==> src/rtl/rng_req_sched.sv <==
// Sequencer for the shared tt_um_rng core: seeds and warms up the core, then steps it
// once per granted word and hands each word to exactly one requester, round-robin.
//
// state   | meaning
// --------+-------------------------------------------------------------
// SEED    | rng_load pulse with latched seed/mode
// WARMUP  | WARMUP_CYC discarded steps after a load
// ARB     | ready; pick next requester round-robin
// STEP    | advance the core once for the granted word
// WAIT    | RNG_LAT cycles for the core output, captured on the last one
// DELIVER | rnd_valid to the grantee, advance rr pointer
module rng_req_sched #(
    parameter int         NREQ       = 4,
    parameter int         WARMUP_CYC = 8,
    parameter int         RNG_LAT    = 1,
    parameter logic [3:0] DEF_SEED   = 4'h1
) (
    input  logic            clk,
    input  logic            rst,
    input  logic [3:0]      cfg_seed,
    input  logic [1:0]      cfg_mode,
    input  logic            cfg_reseed,
    input  logic [NREQ-1:0] req,
    output logic [NREQ-1:0] gnt,
    output logic            rnd_valid,
    output logic [7:0]      rnd_data,
    output logic            ready,
    output logic [3:0]      rng_seed,
    output logic [1:0]      rng_mode,
    output logic            rng_load,
    output logic            rng_step,
    input  logic [7:0]      rng_data
);

    localparam int IW = (NREQ > 1) ? $clog2(NREQ) : 1;

    typedef enum logic [2:0] {
        S_SEED,
        S_WARMUP,
        S_ARB,
        S_STEP,
        S_WAIT,
        S_DELIVER
    } state_t;

    state_t          state_q, state_d;
    logic [3:0]      seed_q, seed_d;
    logic [1:0]      mode_q, mode_d;
    logic [IW-1:0]   rr_q, rr_d;
    logic [IW-1:0]   idx_q, idx_d;
    logic [NREQ-1:0] gnt_q, gnt_d;
    logic [7:0]      cnt_q, cnt_d;
    logic [7:0]      data_q, data_d;
    logic            pend_q, pend_d;
    logic            found;
    logic [IW-1:0]   pick;

    function automatic logic [IW-1:0] wrap_add(input logic [IW-1:0] base, input int off);
        int s;
        s = int'(base) + off;
        if (s >= NREQ) s = s - NREQ;
        return IW'(s);
    endfunction

    always_comb begin
        found = 1'b0;
        pick  = rr_q;
        for (int i = 0; i < NREQ; i++) begin
            if (!found && req[wrap_add(rr_q, i)]) begin
                found = 1'b1;
                pick  = wrap_add(rr_q, i);
            end
        end
    end

    always_comb begin
        state_d   = state_q;
        seed_d    = seed_q;
        mode_d    = mode_q;
        rr_d      = rr_q;
        idx_d     = idx_q;
        gnt_d     = gnt_q;
        cnt_d     = cnt_q;
        data_d    = data_q;
        pend_d    = pend_q;
        rng_load  = 1'b0;
        rng_step  = 1'b0;
        rnd_valid = 1'b0;

        // Seed 0 locks the LFSR up, so it is never allowed into the register.
        if (cfg_reseed) begin
            seed_d = (cfg_seed == 4'h0) ? 4'h1 : cfg_seed;
            mode_d = cfg_mode;
        end

        case (state_q)
            S_SEED: begin
                rng_load = !rst;
                pend_d   = 1'b0;
                cnt_d    = 8'(WARMUP_CYC - 1);
                if (!cfg_reseed) state_d = S_WARMUP;
            end
            S_WARMUP: begin
                rng_step = 1'b1;
                if (cfg_reseed)          state_d = S_SEED;
                else if (cnt_q == 8'd0)  state_d = S_ARB;
                else                     cnt_d   = cnt_q - 8'd1;
            end
            S_ARB: begin
                if (cfg_reseed) begin
                    state_d = S_SEED;
                end else if (found) begin
                    idx_d       = pick;
                    gnt_d       = '0;
                    gnt_d[pick] = 1'b1;
                    state_d     = S_STEP;
                end
            end
            S_STEP: begin
                rng_step = 1'b1;
                cnt_d    = 8'(RNG_LAT - 1);
                state_d  = S_WAIT;
                if (cfg_reseed) pend_d = 1'b1;
            end
            S_WAIT: begin
                if (cfg_reseed) pend_d = 1'b1;
                if (cnt_q == 8'd0) begin
                    data_d  = rng_data;
                    state_d = S_DELIVER;
                end else begin
                    cnt_d = cnt_q - 8'd1;
                end
            end
            S_DELIVER: begin
                rnd_valid = 1'b1;
                gnt_d     = '0;
                rr_d      = wrap_add(idx_q, 1);
                state_d   = (pend_q || cfg_reseed) ? S_SEED : S_ARB;
            end
            default: state_d = S_SEED;
        endcase
    end

    always_ff @(posedge clk) begin
        if (rst) begin
            state_q <= S_SEED;
            seed_q  <= DEF_SEED;
            mode_q  <= 2'b00;
            rr_q    <= '0;
            idx_q   <= '0;
            gnt_q   <= '0;
            cnt_q   <= '0;
            data_q  <= '0;
            pend_q  <= 1'b0;
        end else begin
            state_q <= state_d;
            seed_q  <= seed_d;
            mode_q  <= mode_d;
            rr_q    <= rr_d;
            idx_q   <= idx_d;
            gnt_q   <= gnt_d;
            cnt_q   <= cnt_d;
            data_q  <= data_d;
            pend_q  <= pend_d;
        end
    end

    assign gnt      = gnt_q;
    assign rnd_data = data_q;
    assign rng_seed = seed_q;
    assign rng_mode = mode_q;
    assign ready    = (state_q == S_ARB) || (state_q == S_STEP) ||
                      (state_q == S_WAIT) || (state_q == S_DELIVER);

endmodule

==> config.mk <==
export PLATFORM = ihp-sg13g2
export DESIGN_NAME = rng_req_sched
export DESIGN_NICKNAME = d
export VERILOG_FILES = /design/src/rtl/rng_req_sched.sv
export SDC_FILE = /design/constraint.sdc
export NUM_CORES = 1
export LEC_CHECK = 0
export BUFFER_PORTS_ARGS = -buffer_cell sg13g2_buf_2
export CORE_MARGIN = 20
export CORE_UTILIZATION = 47
export CTS_BUF_LIST = sg13g2_buf_16
export CTS_CLUSTER_SIZE = 5
export DETAILED_ROUTE_END_ITERATION = 8
export PLACE_DENSITY = 0.71
export SYNTH_ARGS = -nofsm -noshare
export SYNTH_HDL_FRONTEND = slang
export SYNTH_SLANG_ARGS = --single-unit
==> constraint.sdc <==
create_clock -name clk -period 1.6 [get_ports clk]
set_input_delay 0.08 -clock clk [delete_from_list [all_inputs] [get_ports clk]]
set_output_delay 0.08 -clock clk [all_outputs]
set_load 0.05 [all_outputs]
Word level (Yosys, flattened, before mapping). Cells that the tools add are included.

Input bits: 21. Word-level logic and storage cells: 113. Output and inout port bits: 22. Register bits after elaboration: 34.

Reduce and logical (&&, ||, !) cells: 26. $add $sub $neg: 10. Muxes and demuxes: 43. Eq/ne operators: 13. Bitwise logic cells: 1. Order comparisons: 11.

Operators by type and width (number): $pmux W8 S4 (1); $mux W2 (10); $mux W3 (6); $pmux W3 S6 (1); $mux W8 (2); $lt A2 B3 Y1 const B (5); $mux W1 (13); $ge A3 B3 Y1 const B (4); $mux W4 (3); $ne A2 B2 Y1 const B (5); $sub A2 B1 Y2 const B (5); $bmux W1 S2 (4); $logic_not A8 Y1 (1); $pmux W4 S2 (1); $sub A8 B1 Y8 const B (1); $add A2 B1 Y3 const B (2); $add A2 B2 Y3 const B (2); $eq A3 B2 Y1 const B (2); $eq A3 B3 Y1 const B (2); $ne A3 B3 Y1 const B (2); $reduce_and A2 Y1 (3); $reduce_and A3 Y1 (2); $logic_and A1 B1 Y1 (4); $logic_not A1 Y1 (4); other kinds (14) (19).

Logic depth before layout (Yosys ltp). Gate-level depths: netlist of run 1.

Word-level depth: 21. Mapped depth: 7. Mapped depth without buffers: 5.

Worst setup path before layout of run 1. No wires, ideal clock.

Kind: reg2out. Start: reg state_q[1]. End: out rng_load. Data required time: 1.520 ns. Buffers on the path: 2. Stages on the path, launching flop included: 4. Arrival time: 1.140 ns. Path slack: 0.380 ns. Cells stage by stage: dfrbpq_1 > buf_2 > buf_1 > nor4_1.

Longest elaborated chain between the ends: 2.

Ends and longest elaborated chain: start: declaration (RTL line 46) `state_t state_q, state_d;`; start signal: assignment (RTL line 156) `state_q <= state_d;`; $logic_not A3 Y1 (RTL line 96) `case (state_q)`; $mux W1 (RTL line 96); end: declaration (RTL line 30) `output logic rng_load,`.

Every way passes these cells.

Worst setup path in the final report of run 1.
Start: reg cnt_q[3]. End: reg cnt_q[5].

Longest elaborated chain between the ends: 4. Elaborated cells between the ends (all ways): 5. Those cells by class: 1 x add/sub; 3 x mux; 1 x reduce/logical.

Ends and longest elaborated chain: start: declaration (RTL line 52) `logic [7:0] cnt_q, cnt_d;`; start signal: assignment (RTL line 162) `cnt_q <= cnt_d;`; $sub A8 B1 Y8 / $logic_not A8 Y1 (equally long branches); $mux W8 (*) (RTL line 106, 127); $mux W8 (RTL line 105) `if (cfg_reseed) state_d = S_SEED;`; $pmux W8 S4 (*) (RTL line 96).

Every way passes the cells marked *; elsewhere a longest branch is shown, timed or not. The select of a mux whose other input is x is not followed. A chain may end at the register's enable or synchronous reset.

==> metrics.cfg, run 1 <==
[global_routing]
grt_overflow = 0
grt_pass1_vias = 1802
grt_max_degree = 9
antenna_found_initial = 0
grt_usage = 0.0611
grt_pass1_wl_um = 10800

[timing]
holdWs_ps = 94.9
drv_fanout = 0
hold_viol_final = 0
fmax_mhz = 769
drv_slew = 0
worstMarginPinSlew_ps = 410
rsz0062_at_grt = false
tns_ps = 0
skew_ps = 3.32
period_minus_slack_ps = 1300
setup_viol = 0
fin_crit_sh = 0.813
max_slew_margin = 0.836

[clock_tree]
cts.repair.resized = 0
hold_buffers = 0
clk_latency_ps = 160
cts_root_buffer = buf_16
cts_buffers = 9
postCtsSetupBuffers = 0
cts_tree = done
clk_pin_slew_ps = 20
cts_max_path_buffers = 2
htreeDepth = 3
clock-sinks = 34

[floorplanning]
ioPinCount = 43
nWellTaps = 0
start_util = 0.509
die_w_um = 126
num_rows = 21
fp.dieArea_um2 = 15800
coreArea_um2 = 6780
die_y_um = 126

[route]
initialDrtViolationCount = 75
remaining_drc_errors = 0
drt.antenna.violating_nets = 0
wl_per_cell_um = 20.3
wl_um = 6710
drtPass1Iterations = 4
route.vias.total = 1815
via_per_inst = 5.50

[setup_path]
crit_path_max_fanout = 5
cp_data_arrival_time_ps = 1340
path_cells = nor4_2 -> nand3_1 -> a221oi_1 -> buf_1 -> o21ai_1 -> a21oi_1
cp-end-kind = flop
crit_slowest_cell = a221oi_1
start_kind = flop
required_ps = 1640
critPathKind = flop to flop
max_stage_delay_ps = 260

[synth]
synth.top_cells.by_area = dfrbpq_1 (48%), a21oi_1 (8.4%), nand2_1 (6.7%)
ys_warn_count = 1
synth_cells = 234
ys.flop_type = dfrbpq_1
yosysTopAreaCellShare = 0.482
synth.distinct_cells = 28
synth_top_area_cell = dfrbpq_1
synth_area_um2 = 3450
ys_ff_latch = 34
avgSynthCellArea_um2 = 14.8
ys_seq_area_frac = 0.482

[layout]
syn_to_final_growth_pct = 31.9
n_antenna_cell = 0
nets = 347
layout-drive-gt1-share = 0.161
post-route-util = 0.671
layout_common_cells = buf_2 (42), dfrbpq_1 (34), tiehi (34)
final_common_cell = buf_2

[status]
status = finished clean

[power]
power_density_nw_per_um2 = 572
ir_worst_vdd_mv = 6.69
leakagePower_nw = 168

[run]
cap_violations = 0

[placement]
dp_hpwl_um = 5190
numPortBuffers = 42
place.gp.congestion = 0.517

[min_path]
min_path_type = input pin to flop

## where the power goes
group | total (mW) | internal [mW] | switching, mW
clock | 1.14 | 0.827 | 0.312
combinational | 0.255 | 0.0923 | 0.163
sequential | 1.21 | 1.19 | 0.0193
## worst paths after layout
| check | from | to | slack, ps | cells past startpoint |
|---|---|---|---|---|
| min | rng_data[5] | rnd_data[5]$_SDFFE_PP0P_ | 90 | 3 |
| max | cnt_q[3]$_SDFFE_PP0P_ | cnt_q[5]$_SDFFE_PP0P_ | 300 | 6 |
| max reg2reg | cnt_q[3]$_SDFFE_PP0P_ | cnt_q[5]$_SDFFE_PP0P_ | 300 | 6 |
| min reg2reg | rnd_data[1]$_SDFFE_PP0P_ | rnd_data[1]$_SDFFE_PP0P_ | 300 | 2 |
## critical path: cells and delay by family (launching register included)
family	cells	cell delay (ps)
AND/OR/NAND/NOR	2	380
AO/OA/AOI/OAI	3	430
buffers and inverters	1	160
flip-flops	1	210
## kinds of logic (layout without fill, tap and decap cells)
| group | Yosys count | after routing | share of synthesized area |
|---|---|---|---|
| flops | 34 | 34 | 0.482 |
| xor+xnor | 2 | 2 | 0.00841 |
| simple gates | 125 | 125 | 0.322 |
| compound gates | 54 | 54 | 0.150 |
| other cells | 1 | 34 | 0.00210 |
| buf+inv | 18 | 81 | 0.0352 |
## area by class of cell
type	count	area (um^2)
clock buffers	9	408
clock inverters	6	32.7
fillers	332	2230
inverters	7	38.1
multi-input cells	181	1660
flip-flops and latches	34	1670
tie cells	34	247
repair buffers	59	504
## layer usage
metal / part of all wire / vias up / wire, um / global-route usage
Metal1: - / 985 / - / -
Metal2: 0.51 / 798 / 3420 / 0.154
Metal3: 0.47 / 32 / 3140 / 0.0973
Metal4: 0.021 / 0 / 139 / 0
Metal5: 0 / - / 0 / 0
## flip-flops by register name, indices dropped and copies added (netlist names)
register,count
rng_seed,4
idx_q,2
rng_mode,2
rr_q,2
rnd_data,8
pend_q,1
gnt,4
state_q,3
cnt_q,8
## Yosys cell counts (all sizes together) (3+ instances only)
library cell	n
or2	3
nand3b	5
a21o	3
nand2b	16
and2	5
nand4	4
a21oi	32
nor3	10
nand2	32
a22oi	3
buf	11
o21ai	14
nor2b	10
nand3	6
nor2	23
nor4	5
inv	7
dfrbpq	34
## per-stage QoR
stage / std cells / setup slack, ps / area [um^2] / total power, mW
after CTS: 330 / 308 / 4550 / 2.62
final: 330 / 300 / 4550 / 2.60
after global routing: 330 / 182 / 4550 / 2.68
after global placement: 315 / 342 / 4110 / 1.47
after floorplan: 267 / 380 / 3690 / 1.39
after detailed placement: 315 / 333 / 4110 / 1.47
(Power assumes the default switching activity.)
==> inputs of run 2 (changes only) <==
- PLACE_DENSITY: 0.71 -> 0.74
- clock period: 1.6 -> 1.05 ns (I/O delays scaled with it)
==> metrics.cfg, run 2 (synthesis results as in run 1) <==
[status]
status = finished, violations left
failed_checks = negative setup slack

[layout]
layout_common_cells = buf_2 (55), buf_1 (43), tiehi (34)
final_area_um2 = 5150  ; +13%
n_antenna_cell = 0  ; unchanged
nets = 394  ; +14%
syn_to_final_growth_pct = 49.1
fill_cells = 321  ; -3.3%
layout-drive-gt1-share = 0.265  ; +0.105
final_common_cell = buf_2

[route]
initialDrtViolationCount = 129  ; +72%
remaining_drc_errors = 0  ; unchanged
drt.antenna.violating_nets = 0  ; unchanged
wl_um = 7560  ; +13%
via_per_inst = 5.24  ; -4.7%
drtPass1Iterations = 4  ; unchanged
wl_per_cell_um = 20.1  ; -1.3%
route.vias.total = 1977  ; +8.9%

[placement]
place.gp.congestion = 0.522  ; +0.93%
placed_cell_area_um2 = 4460  ; +8.5%
pre_cts_slack_ps = -108  ; -442 ps
dp_hpwl_um = 5520  ; +6.3%
numPortBuffers = 42  ; unchanged

[floorplanning]
nWellTaps = 0  ; unchanged
ioPinCount = 43  ; unchanged
fp.dieArea_um2 = 15800  ; unchanged
die_y_um = 126  ; unchanged
die_w_um = 126  ; unchanged
start_util = 0.509  ; unchanged
coreArea_um2 = 6780  ; unchanged
num_rows = 21  ; unchanged

[run]
cap_violations = 0  ; unchanged

[min_path]
min_path_type = input pin to flop

[setup_path]
start_kind = flop
required_ps = 1090  ; -550 ps
cp-end-kind = flop
cp_data_arrival_time_ps = 1180  ; -160 ps
crit_path_max_fanout = 4  ; -1
critPathKind = flop to flop

[clock_tree]
cts_max_path_buffers = 2  ; unchanged
cts_root_buffer = buf_16
clk_pin_slew_ps = 20  ; about the same
clock-sinks = 34  ; unchanged
hold_buffers = 0  ; unchanged
cts_tree = done
htreeDepth = 3  ; unchanged
clk_latency_ps = 160  ; about the same
cts_buffers = 9  ; unchanged

[timing]
hold_viol_final = 0  ; unchanged
fmax_mhz = 880  ; +14%
skew_ps = 2.73  ; -0.599 ps
period_minus_slack_ps = 1140  ; -163 ps
worstMarginPinSlew_ps = 264  ; -146 ps
fin_crit_sh = 1.08  ; +0.270
holdWs_ps = 60.5  ; -34.4 ps
max_slew_margin = 0.895  ; +0.0583
setup_viol = 13  ; +13
rsz0062_at_grt = true
drv_fanout = 0  ; unchanged
drv_slew = 0  ; unchanged
setup_ws_ps = -86.9  ; -387 ps

[global_routing]
grt_pass1_wl_um = 12000  ; +11%
antenna_found_initial = 0  ; unchanged
grt_usage = 0.0669  ; +0.00580
grt_max_degree = 9  ; unchanged
grt_pass1_vias = 2093  ; +16%
grt_overflow = 0  ; unchanged

[power]
leakagePower_nw = 137  ; -18%
power_density_nw_per_um2 = 792  ; +39%
ir_worst_vdd_mv = 7.05  ; +5.4%

## run 2: final timing paths
check,startpoint,to,slack (ps),cells past startpoint
setup / recovery,cnt_q[6]$_SDFFE_PP0P_,cnt_q[1]$_SDFFE_PP0P_,-90,6
hold / removal,rng_data[3],rnd_data[3]$_SDFFE_PP0P_,60,3
setup reg to reg,cnt_q[6]$_SDFFE_PP0P_,cnt_q[1]$_SDFFE_PP0P_,-90,6
hold reg to reg,rnd_data[5]$_SDFFE_PP0P_,rnd_data[5]$_SDFFE_PP0P_,290,2
## run 2: critical path: stages (launching register included)
cell and delay (ps):
dfrbpq_1 180, nor4_2 210, and3_1 200, buf_2 100
nor3_1 40, o21ai_1 150, a21o_1 140
## run 2: area by class of cell
class / count / area [um^2] / share of cell area
Timing Repair Buffer: 106 / 982 / 0.191
Inverter: 7 / 38.1 / 0.00740
Clock buffer: 9 / 408 / 0.0793
Multi-Input combinational cell: 181 / 1770 / 0.344
Clock inverter: 6 / 32.7 / 0.00634
Sequential cell: 34 / 1670 / 0.325
Tie cell: 34 / 247 / 0.0479
## run 2: stage by stage
stage	cells	utilization	setup TNS [ps]	power (mW)
floorplan	267	-	-157	2.13
global placement	352	0.658	-144	2.29
detailed placement	352	0.658	-584	2.30
CTS	373	0.746	-384	4.07
global route	377	0.759	-2030	4.20
finish	377	0.759	-522	4.08
## run 2: repair_timing
action	CTS	global route
resized for setup	22	14
setup buffers	7	5
pin swaps	21	11
endpoints found under the setup margin	21	25
## run 2: layer usage
metal / wire, um / share of wire / track usage / vias up
Metal3: 3380 / 0.45 / 0.107 / 32
Metal4: 160 / 0.021 / 0 / 0
Metal5: 0 / 0 / 0 / -
Metal2: 4020 / 0.53 / 0.169 / 863
Metal1: - / - / - / 1082
## run 2: where the power goes
part	total, mW	internal [mW]	switching, mW
sequential	1.84	1.81	0.0255
combinational	0.507	0.212	0.296
clock	1.73	1.26	0.470
total	4.08	3.29	0.792
